==> src/rtl/ir_stat_unit.sv <==
// ir_stat_unit: instruction fetch/decode front end and STAT flag register.
// Runs a request/acknowledge read of instruction memory on a FETCH pulse,
// latches the instruction word into IR, exposes decoded fields, and holds
// the 4-bit {N,Z,V,C} status register.
// Optional build macro IR_PARITY_EN adds IM_PAR / PAR_ERR parity checking.
module ir_stat_unit #(
   parameter int unsigned ADDR_W      = 8,
   parameter int unsigned ACK_TIMEOUT = 15
) (
   input  logic              CLK,
   input  logic              RST_F,
   input  logic              FETCH,
   input  logic [ADDR_W-1:0] PC,
   output logic              IM_REQ,
   output logic [ADDR_W-1:0] IM_ADDR,
   input  logic              IM_ACK,
   input  logic [31:0]       IM_DATA,
`ifdef IR_PARITY_EN
   input  logic              IM_PAR,
   output logic              PAR_ERR,
`endif
   output logic              FETCH_DONE,
   output logic              FETCH_ERR,
   output logic [3:0]        OPCODE,
   output logic [3:0]        MM,
   output logic [3:0]        RD_ADDR,
   output logic [3:0]        RS_ADDR,
   output logic [3:0]        RT_ADDR,
   output logic [15:0]       IMM,
   input  logic [3:0]        ALU_FLAGS,
   input  logic              STAT_WE,
   input  logic              STAT_CLR,
   output logic [3:0]        STAT,
   output logic              HALT
);

   localparam logic [1:0] S_IDLE = 2'd0;
   localparam logic [1:0] S_REQ  = 2'd1;
   localparam logic [1:0] S_DONE = 2'd2;

   localparam int unsigned CNT_W = 8;
   localparam logic [CNT_W-1:0] CNT_LAST = CNT_W'(ACK_TIMEOUT - 1);

   logic [1:0]        state;
   logic [31:0]       ir;
   logic [CNT_W-1:0]  cnt;
   logic [31:0]       ack_data;

`ifdef IR_PARITY_EN
   logic par_bad;

   // A word whose parity bit disagrees is replaced by a noop.
   assign par_bad  = IM_PAR ^ (^IM_DATA);
   assign ack_data = par_bad ? '0 : IM_DATA;

   // Sticky parity error flag, set on any acknowledged word with bad parity.
   always_ff @(posedge CLK) begin
      if (!RST_F) begin
         PAR_ERR <= 1'b0;
      end else if (state == S_REQ && IM_ACK && par_bad) begin
         PAR_ERR <= 1'b1;
      end
   end
`else
   assign ack_data = IM_DATA;
`endif

   // Fetch sequencer: IDLE -> REQ (wait for ack or timeout) -> DONE -> IDLE.
   always_ff @(posedge CLK) begin
      if (!RST_F) begin
         state     <= S_IDLE;
         ir        <= '0;
         cnt       <= '0;
         IM_REQ    <= 1'b0;
         IM_ADDR   <= '0;
         FETCH_ERR <= 1'b0;
         HALT      <= 1'b0;
      end else begin
         case (state)
            S_IDLE: begin
               if (FETCH && !HALT) begin
                  IM_ADDR <= PC;
                  IM_REQ  <= 1'b1;
                  cnt     <= '0;
                  state   <= S_REQ;
               end
            end
            S_REQ: begin
               if (IM_ACK) begin
                  ir     <= ack_data;
                  IM_REQ <= 1'b0;
                  state  <= S_DONE;
               end else if (cnt == CNT_LAST) begin
                  IM_REQ    <= 1'b0;
                  FETCH_ERR <= 1'b1;
                  state     <= S_IDLE;
               end else begin
                  cnt <= cnt + 1'b1;
               end
            end
            S_DONE: begin
               if (ir[31:28] == 4'hF) begin
                  HALT <= 1'b1;
               end
               state <= S_IDLE;
            end
            default: begin
               state  <= S_IDLE;
               IM_REQ <= 1'b0;
            end
         endcase
      end
   end

   // Status flags: clear wins over load; independent of fetch activity.
   always_ff @(posedge CLK) begin
      if (!RST_F) begin
         STAT <= '0;
      end else if (STAT_CLR) begin
         STAT <= '0;
      end else if (STAT_WE) begin
         STAT <= ALU_FLAGS;
      end
   end

   // Completion pulse and instruction field decode straight from state/IR.
   always_comb begin
      FETCH_DONE = (state == S_DONE);
      OPCODE     = ir[31:28];
      MM         = ir[27:24];
      RD_ADDR    = ir[23:20];
      RS_ADDR    = ir[19:16];
      RT_ADDR    = ir[15:12];
      IMM        = ir[15:0];
   end

endmodule

==> config.mk <==
export PLATFORM = asap7
export DESIGN_NAME = ir_stat_unit
export DESIGN_NICKNAME = d
export VERILOG_FILES = /design/src/rtl/ir_stat_unit.sv
export SDC_FILE = /design/constraint.sdc
export NUM_CORES = 1
export LEC_CHECK = 0
export CAP_MARGIN = 20
export CORE_MARGIN = 2
export CORE_UTILIZATION = 56
export CORNER = BC
export CTS_BUF_LIST = BUFx8_ASAP7_75t_R
export CTS_CLUSTER_DIAMETER = 30
export DETAILED_ROUTE_END_ITERATION = 12
export DONT_BUFFER_PORTS = 1
export MAX_ROUTING_LAYER = M5
export PLACE_DENSITY = 0.77
export SYNTH_ARGS = -nofsm -noshare
export SYNTH_HDL_FRONTEND = slang
export SYNTH_SLANG_ARGS = --single-unit
==> constraint.sdc <==
# times in ps, capacitances in fF
create_clock -name CLK -period 170 [get_ports CLK]
set_clock_uncertainty 5 [all_clocks]
set_input_delay 8.5 -clock CLK [delete_from_list [all_inputs] [get_ports CLK]]
set_output_delay 8.5 -clock CLK [all_outputs]
set_load 0.5 [all_outputs]
==> metrics, run 1 <==
Layout Cells excl Fill=449; Synth cell types=26; Worst Path Required=201 ps; overflow left after global routing=0; routed wl M4=120 um; worst vdd ir=a little under 6 mV; logic gate share of total power=0.146; first-pass GRT wire length=1.32 mm; unrepaired setup endpoints after global routing=no; vias in the first global route=2,786; H-tree levels=3; P per Cell Area=around 26,000 nW/um2; clock slew at reported path FFs=around 11 ps; CORE AREA=roughly 63 um2; TritonCTS Sinks=57; Tightest Hold Check Type=input port to flip-flop; Antenna Nets Post-Route=0; # diodes=0; commonest non-fill, non-tap cell in the layout=BUFx2; vias=between 2,000 and 3,000; sw frac=0.240; Critical Path, Cell by Cell=OR2x4 > OR5x1 > AND4x1 > AO32x1; drt drc=0; area of the mapped netlist=roughly 37 um2; post-placement cell count=347; 1st-iter DRT viols=76; area grow syn2layout=27.9%; worst skew pair latency=about 39 ps; CP Class=flip-flop to flip-flop; root buf cell=BUFx8; CP max stage cell=DFFHQNx1; post-DR vias/cell=6.35; setup violators final=0; CTS max path bufs=2; post-layout net count=around 440; outcome=finished, final reports clean; gpl congestion=0.622; maximum clock rate=between 6000 and 7000 MHz; total CTS buffers=9; fin. max-slew vios=0; Pleak=between 30 and 40 nW; die area=approximately 150 um2; final worst-path cycle share=0.976; I/O pin count=between 100 and 150; crit-path max FO=4; Crit. End Element=flip-flop; PortBufs=0; Max-Cap Viols=0; largest net degree at the start of global routing=52; yosys synthesis warning count=1; Pwr Total=~0.0012 W; die extent in y=12.1 um; CTS tree=done; crit start category=flip-flop; WL M2=around 290 um; number of synthesized register bits=57; Die Width=around 12 um; Worst slew margin=0.657; Cells after Synth=around 290; Int Power=between 0.0009 and 0.001 W; drt first pass iters=4; Starting Density=0.584; Detailed Place HPWL=around 600 um; DR WL/cell=just under 2 um; total track usage=0.0915; Seq/Total Area, Yosys=0.455; final hold violation count=0; row count=29; sequential power share=0.455; worst-margin pin slew=around 110 ps; commonest non-fill, non-tap cells in the layout=BUFx2, INVx1, DFFHQNx1; M3 Wirelength=around 380 um; fraction of layout cells with a size suffix above 1=0.573; switching pwr=about 0.00029 W; WL final=around 870 um; setup_tns=0 ps; Arrival @ worst endpoint=between 150 and 200 ps; Final Critical Period=approximately 170 ps; syn_area_per_cell=between 0.1 and 0.15 um2; Clock Power Share=0.399; Syn Nets=about 340; CP max stage delay=43 ps
==> final timing paths <==
| kind | from | endpoint | slack [ps] | cells past startpoint |
|---|---|---|---|---|
| worst max register to register | cnt[2] | cnt[6] | 4 | 4 |
| worst min register to register | FETCH_ERR | FETCH_ERR | 42 | 2 |
| worst min-delay path | IM_ACK | FETCH_ERR | 1 | 4 |
| worst max-delay path | cnt[2] | cnt[6] | 4 | 4 |
==> synth_stat cells <==
library cell  count  area share
INVx1            64       0.077
DFFHQNx1         57        0.46
OA211x2          48        0.15
OR2x2            40       0.096
BUFx2            17       0.034
NAND2x1          10       0.024
AND2x2            9       0.022
NOR2x1            8       0.019
AND3x1            4      0.0096
AND4x1            4       0.011
AO21x1            4      0.0096
AO221x1           3       0.012
OA21x2            3      0.0084
AND5x1            2      0.0064
AO22x1            2      0.0072
AO32x1            2      0.0064
BUFx6f            2      0.0080
OAI21x1           2      0.0064
OR2x4             2      0.0064
OR4x1             2      0.0056
OR5x1             2      0.0064
AO31x2            1      0.0064
AOI21x1           1      0.0032
BUFx3             1      0.0024
OR3x1             1      0.0024
OR3x2             1      0.0028
==> worst max-delay path: cells and delay by family (launching register included) <==
kind,cells,cell delay [ps]
flip-flops,1,43
AND/OR/NAND/NOR,3,90
AO/OA/AOI/OAI,1,25
==> timing repair <==
item                                    in CTS  in global routing
hold endpoints to repair                    57                 12
gates resized for setup                      0                  0
setup buffers                                0                  1
endpoints found under the setup margin       0                  2
hold buffers                                73                 12
==> cell type report <==
cell class,count,area [um2]
Clock inverter,6,0.408
Sequential cell,57,16.6
Tap cell,58,1.69
Inverter,64,2.80
Clock buffer,10,1.75
Multi-Input combinational cell,151,15.5
Timing Repair Buffer,103,7.95
Fill cell,299,15.8
==> power groups by stage <==
stage / registers (W) / clock network [W] / logic [W]
after detailed placement: 0.000569 / 0 / 0.000125
after floorplan: 0.000569 / 0 / 0.000118
final: 0.000555 / 0.000485 / 0.000178
after global routing: 0.000555 / 0.000505 / 0.000187
after CTS: 0.000555 / 0.000489 / 0.000170
after global placement: 0.000569 / 0 / 0.000124
==> metal layers <==
| metal | vias up | track usage | part of all wire |
|---|---|---|---|
| M2 | 1410 | 0.130 | 0.33 |
| M3 | 229 | 0.130 | 0.44 |
| M5 | 0 | 0.0424 | 0.094 |
| M4 | 71 | 0.0464 | 0.14 |
| M1 | 1140 | - | - |
| M7 | - | - | 0 |
| M6 | 0 | - | 0 |
==> metrics by stage <==
| stage | worst slack (ps) | utilization | instance area [um2] | hold WS [ps] |
|---|---|---|---|---|
| floorplan | -9.74 | - | 36.6 | 14.6 |
| global placement | 4.05 | 0.612 | 38.3 | 8.14 |
| detailed placement | 0.645 | 0.612 | 38.3 | 8.29 |
| CTS | 3.51 | 0.731 | 45.8 | 0.165 |
| global route | 0.543 | 0.747 | 46.7 | -0.499 |
| finish | 4.05 | 0.747 | 46.7 | 1.07 |
==> state kept, by name, summed over array words and instances, names as in the netlist <==
register	flops
ir	32
IM_ADDR	8
cnt	8
STAT	4
state	2
FETCH_ERR	1
HALT	1
IM_REQ	1
==> kinds of logic (layout without fill, tap and decap cells) <==
logic type,after synthesis,in the layout,synth area share
simple gates,85,85,0.211
flops,57,57,0.455
compound gates,66,66,0.213
buf+inv,84,183,0.121
Power figures use the tool's default switching activity.
==> run 2: changes to the inputs <==
ABC_AREA = 1   (was default)
==> run 2 against run 1 <==
  * Clock-buffer cell count is 1 lower
  * Cell area rose by 13%
  * Via count increased by 11%
  * Largest cell class unchanged
  * Register-to-register slack worse by 2 ps
==> metrics, run 2 <==
# diodes=0; Cells after Synth=299; area of the mapped netlist=37.4 um2; Tightest Hold Check Type=input port to flip-flop; total track usage=0.0961; root buf cell=BUFx8; top post-synthesis cells by area=DFFHQNx1, NAND2x1, OA211x2; PostCTS Resize Cnt=0; CORE AREA=63.4 um2; worst-margin pin slew=between 100 and 150 ps; Synth top cells by count=INVx1, DFFHQNx1, NAND2x1, OA211x2, OA21x2; die extent in y=12.2 um; setup violators final=0; Main synth FF type=DFFHQNx1; syn_area_per_cell=~0.13 um2; async set-reset flop share out of synthesis=0; CTS max path bufs=2; overflow left after global routing=0; Pleak=about 34 nW; share of the synthesized area in the top cell type=0.445; top flop regs=ir (32), IM_ADDR (8), cnt (8); post-synthesis compound-gate area fraction=0.229; yosys synthesis warning count=1; final hold violation count=0; Antenna Nets Post-Route=0; Crit. End Element=flip-flop; flop-to-flop setup slack=~1.7 ps; Critical path origin=state[0]; H-tree levels=3; xor and xnor area share after synthesis=0.00858; FF+latch area=16.7 um2; post-route core utilization=0.829; TritonCTS Sinks=between 50 and 60; Crit path buffers/inverters=2; unrepaired setup endpoints after global routing=yes; Starting Density=0.589; CP max stage delay=50 ps; die area=roughly 150 um2; Synth area leader=DFFHQNx1; maximum clock rate=between 5000 and 6000 MHz; CTS tree=done; Final Critical Period=about 170 ps; 1st-iter DRT viols=124; Syn Nets=349; R2R Path Start=state[0]; PnR worst setup slack=about 1.7 ps; crit-path max FO=22; drt drc=0; CP max stage cell=DFFHQNx2; PortBufs=0; Die Width=about 12 um; vias in the first global route=a little under 3,000; Critical Path, Cell by Cell=NOR2x2 > NAND2x2 > BUFx6f > NAND2x1 > OA211x2 > BUFx2; I/O pin count=between 100 and 150; fraction of layout cells with a size suffix above 1=0.560; Top reg by flops=ir; CP Class=flip-flop to flip-flop; number of synthesized register bits=57; largest net degree at the start of global routing=between 40 and 50; commonest non-fill, non-tap cell in the layout=BUFx2; commonest non-fill, non-tap cells in the layout=BUFx2, INVx1, DFFHQNx1; worst skew pair latency=between 30 and 40 ps; Arrival @ worst endpoint=between 150 and 200 ps; Worst slew margin=0.652; post-synthesis simple-gate area fraction=0.202; row count=29; post-DR vias/cell=6.05; most frequent cell after synthesis=INVx1; hold path cells=4; WL final=~1 mm; post-layout net count=roughly 510; area grow syn2layout=40.7%; max reg flops=32; footprint of the multi-input gates=16.5 um2; clock slew at reported path FFs=11 ps; Max-Cap Viols=0; drt first pass iters=3; dpl ws=about 4.8 ps; fin. max-slew vios=0; Endpoint, Worst Hold=IM_ADDR[2]; Seq/Total Area, Yosys=0.445; total CTS buffers=9; FF-to-FF path depth=6; hold_sp=PC[2]; post-synthesis adder-cell area fraction=0; first-pass GRT wire length=approximately 1.4 mm; fill cell count=approximately 250; largest family of logic cells by synthesized area=compound AO/OA/AOI/OAI gates; CP delay by family, top=flip-flops; DR WL/cell=about 1.9 um; worst vdd ir=approximately 6.4 mV; Synth cell types=21; Detailed Place HPWL=between 600 and 700 um; P per Cell Area=23,900 nW/um2; final worst-path cycle share=0.990; outcome=finished, final reports clean; setup_tns=0 ps; Worst Path Required=about 200 ps; worst reg2reg endpoint=ir[22]; vias=between 3,000 and 4,000; crit start category=flip-flop; gpl congestion=0.563; final hold slack=slightly below 3 ps
==> run 2: metrics by stage <==
stage	cells	total power, W	cell area (um2)
global route	522	0.00128	52.6
finish	522	0.00126	52.6
CTS	484	0.00123	49.8
floorplan	299	0.000702	37.5
detailed placement	366	0.000719	40.3
global placement	366	0.000717	40.3
==> run 2: what timing repair did <==
item,4_1_cts,5_1_grt
hold buffers,102,37
setup endpoints to repair,0,19
hold endpoints to repair,57,33
setup buffers,0,1
==> run 2: kinds of logic (layout without fill, tap and decap cells) <==
logic type             after synthesis  in the layout
AO/OA/AOI/OAI                       77             77
XOR/XNOR                             2              2
buffers and inverters               82            247
flip-flops                          57             57
AND/OR/NAND/NOR                     81             81
==> run 2: worst max-delay path by stage <==
| stage | end | slack [ps] | cells after the start |
|---|---|---|---|
| global route | ir[22] | -2 | 6 |
| CTS | ir[22] | 0.02 | 6 |
| global placement | cnt[5] | 7 | 10 |
| finish | ir[22] | 2 | 6 |
| detailed placement | cnt[5] | 5 | 8 |
| floorplan | cnt[5] | -12 | 8 |
==> run 2: final cells by class <==
class,count,share of cell area
well taps,58,0.0322
clock inverters,7,0.00887
clock buffers,9,0.0299
flip-flops and latches,57,0.317
repair buffers,167,0.243
inverters,64,0.0566
multi-input cells,160,0.313
==> run 2: report_power, final <==
| group | internal (W) | switching (W) |
|---|---|---|
| clock network | 0.000256 | 0.000210 |
| logic | 0.000126 | 0.0000999 |
| registers | 0.000546 | 0.0000191 |
==> run 2: tightest hold or removal path: cells and delay by family <==
| family | cells | cell delay (ps) |
|---|---|---|
| buffers and inverters | 3 | 34 |
| AOI/OAI and AO/OA | 1 | 15 |
==> run 2: layer usage <==
layer	share of wire	wire (um)	GRT usage
M5	0.074	75	0.0417
M2	0.33	336	0.144
M3	0.49	498	0.144
M4	0.10	104	0.0319
M7	0	0	-
M6	0	0	-
==> run 3: changes to the inputs <==
==> constraint.sdc (replaced) <==
# times in ps, capacitances in fF
create_clock -name CLK -period 170 [get_ports CLK]
set_clock_uncertainty 5 [all_clocks]
set_input_delay 25.5 -clock CLK [delete_from_list [all_inputs] [get_ports CLK]]
set_output_delay 25.5 -clock CLK [all_outputs]
set_load 0.5 [all_outputs]
==> run 3 against run 2 <==
  * Utilization is 8.6 points lower
  * Die area stayed put
  * Largest cell class unchanged
  * Via count is 14% lower
  * Final cell count is 15% lower
  * First-iteration DRC count is 26% lower
  * Register-to-register slack hardly changed
==> metrics, run 3 (synthesized netlist as in run 2, its figures left out) <==
outcome=finished, final reports clean; overflow left after global routing=0; switching pwr=roughly 0.00031 W; maximum clock rate=between 5000 and 6000 MHz; WL final=841 um; flop-to-flop setup slack=3 ps; total CTS buffers=9; Arrival @ worst endpoint=a little under 200 ps; drt drc=0; setup violators final=0; worst skew pair latency=~39 ps; TritonCTS Sinks=between 50 and 60; post-layout net count=roughly 430; Final Critical Period=roughly 170 ps; largest net degree at the start of global routing=42; logic gate share of total power=0.151; Worst Path Required=between 150 and 200 ps; 1st-iter DRT viols=between 90 and 100; gpl congestion=0.563; PnR worst setup slack=about 3.2 ps; P per Cell Area=25,700 nW/um2; CP Class=flip-flop to flip-flop; final hold violation count=0; post-DR vias/cell=between 6 and 7; # diodes=0; clock slew at reported path FFs=11 ps; FF-to-FF path depth=6; unrepaired setup endpoints after global routing=yes; CORE AREA=between 60 and 70 um2; vias=around 2,700; Clock Power Share=0.382; Antenna Nets Post-Route=0; sequential power share=0.467; row count=29; root buf cell=BUFx8; Die Width=~12 um; Detailed Place HPWL=just over 600 um; commonest non-fill, non-tap cell in the layout=BUFx2; sw frac=0.257; Max-Cap Viols=0; Top reg by flops=ir; final worst-path cycle share=0.981; max reg flops=32; Int Power=roughly 0.00090 W; dpl ws=between 4 and 5 ps; first-pass GRT wire length=around 1.3 mm; PortBufs=0; H-tree levels=3; CTS tree=done; CP Capture Point=ir[0]; drt first pass iters=4; CTS max path bufs=2; Pleak=about 30 nW; worst-margin pin slew=around 100 ps; I/O pin count=~100; final hold slack=1.05 ps; fraction of layout cells with a size suffix above 1=0.473; fin. max-slew vios=0; fill cell count=298; DR WL/cell=about 1.9 um; worst reg2reg endpoint=ir[0]; Worst slew margin=0.678; total track usage=0.0896; commonest non-fill, non-tap cells in the layout=BUFx2, INVx1, DFFHQNx1; Tightest Hold Check Type=input port to flip-flop; vias in the first global route=approximately 2,700; post-route core utilization=0.743; Critical path origin=state[0]; top flop regs=ir (32), IM_ADDR (8), cnt (8); R2R Path Start=state[0]; Starting Density=0.589; crit-path max FO=20; crit start category=flip-flop; die extent in y=about 12 um; Crit. End Element=flip-flop; die area=approximately 150 um2; area grow syn2layout=26.0%; worst vdd ir=roughly 6.4 mV
[run 3: cell types whose count changed in the layout (fill, tap and decap cells not counted), sizes merged]
cell  delta
BUF     -77
[run 3: critical path, stage by stage, from the launching register on]
cell and delay, ps:
DFFHQNx2 50, NOR2x2 17, NAND2x2 18, BUFx6f 22
NAND2x1 7, OA211x2 25, BUFx2 14
[run 3: through the flow]
step / instances / total power (W) / instance area [um2] / setup TNS, ps
global route: 445 / 0.00124 / 47.1 / -1.03
floorplan: 299 / 0.000702 / 37.5 / -48.2
finish: 445 / 0.00121 / 47.1 / 0
detailed placement: 366 / 0.000719 / 40.3 / 0
CTS: 440 / 0.00121 / 46.6 / 0
global placement: 366 / 0.000717 / 40.3 / 0
[run 3: how the worst min path moves through the flow]
stage                     start          to  slack, ps  cells past startpoint
finish                  STAT_WE     STAT[2]          1                      2
global route        IM_DATA[26]      ir[26]       0.01                      2
CTS                     STAT_WE     STAT[2]      0.008                      2
detailed placement        RST_F      cnt[0]         26                      2
global placement          RST_F      cnt[0]         25                      2
floorplan                 PC[0]  IM_ADDR[0]         26                      1
[run 3: cell type report]
class | count | area [um2] | share of cell area
Multi-Input combinational cell | 160 | 16.5 | 0.350
Tap cell | 58 | 1.69 | 0.0359
Timing Repair Buffer | 90 | 7.26 | 0.154
Clock buffer | 9 | 1.57 | 0.0334
Sequential cell | 57 | 16.7 | 0.353
Inverter | 64 | 2.99 | 0.0634
Clock inverter | 7 | 0.467 | 0.00990
[run 3: repair_timing]
action | 4_1_cts | 5_1_grt
hold buffers | 58 | 4
hold endpoints to repair | 47 | 4
setup buffers | 0 | 1
setup endpoints to repair | 0 | 3
gates resized for setup | 0 | 2
[run 3: power groups by stage]
stage	logic [W]	registers, W	clock network [W]
2_1_floorplan	0.000125	0.000577	0
3_3_place_gp	0.000138	0.000578	0
3_5_place_dp	0.000140	0.000579	0
4_1_cts	0.000179	0.000565	0.000465
5_1_grt	0.000192	0.000566	0.000480
6_report	0.000183	0.000564	0.000462
[run 3: per-layer routing]
layer  vias up  GRT usage  wire length (um)  part of all wire
M7           -          -                 0                 0
M6           0          -                 0                 0
M5           0     0.0417                74             0.088
M4          61     0.0356                92              0.11
M3         166      0.125               371              0.44
M2        1396      0.138               303              0.36
M1        1099          -                 -                 -
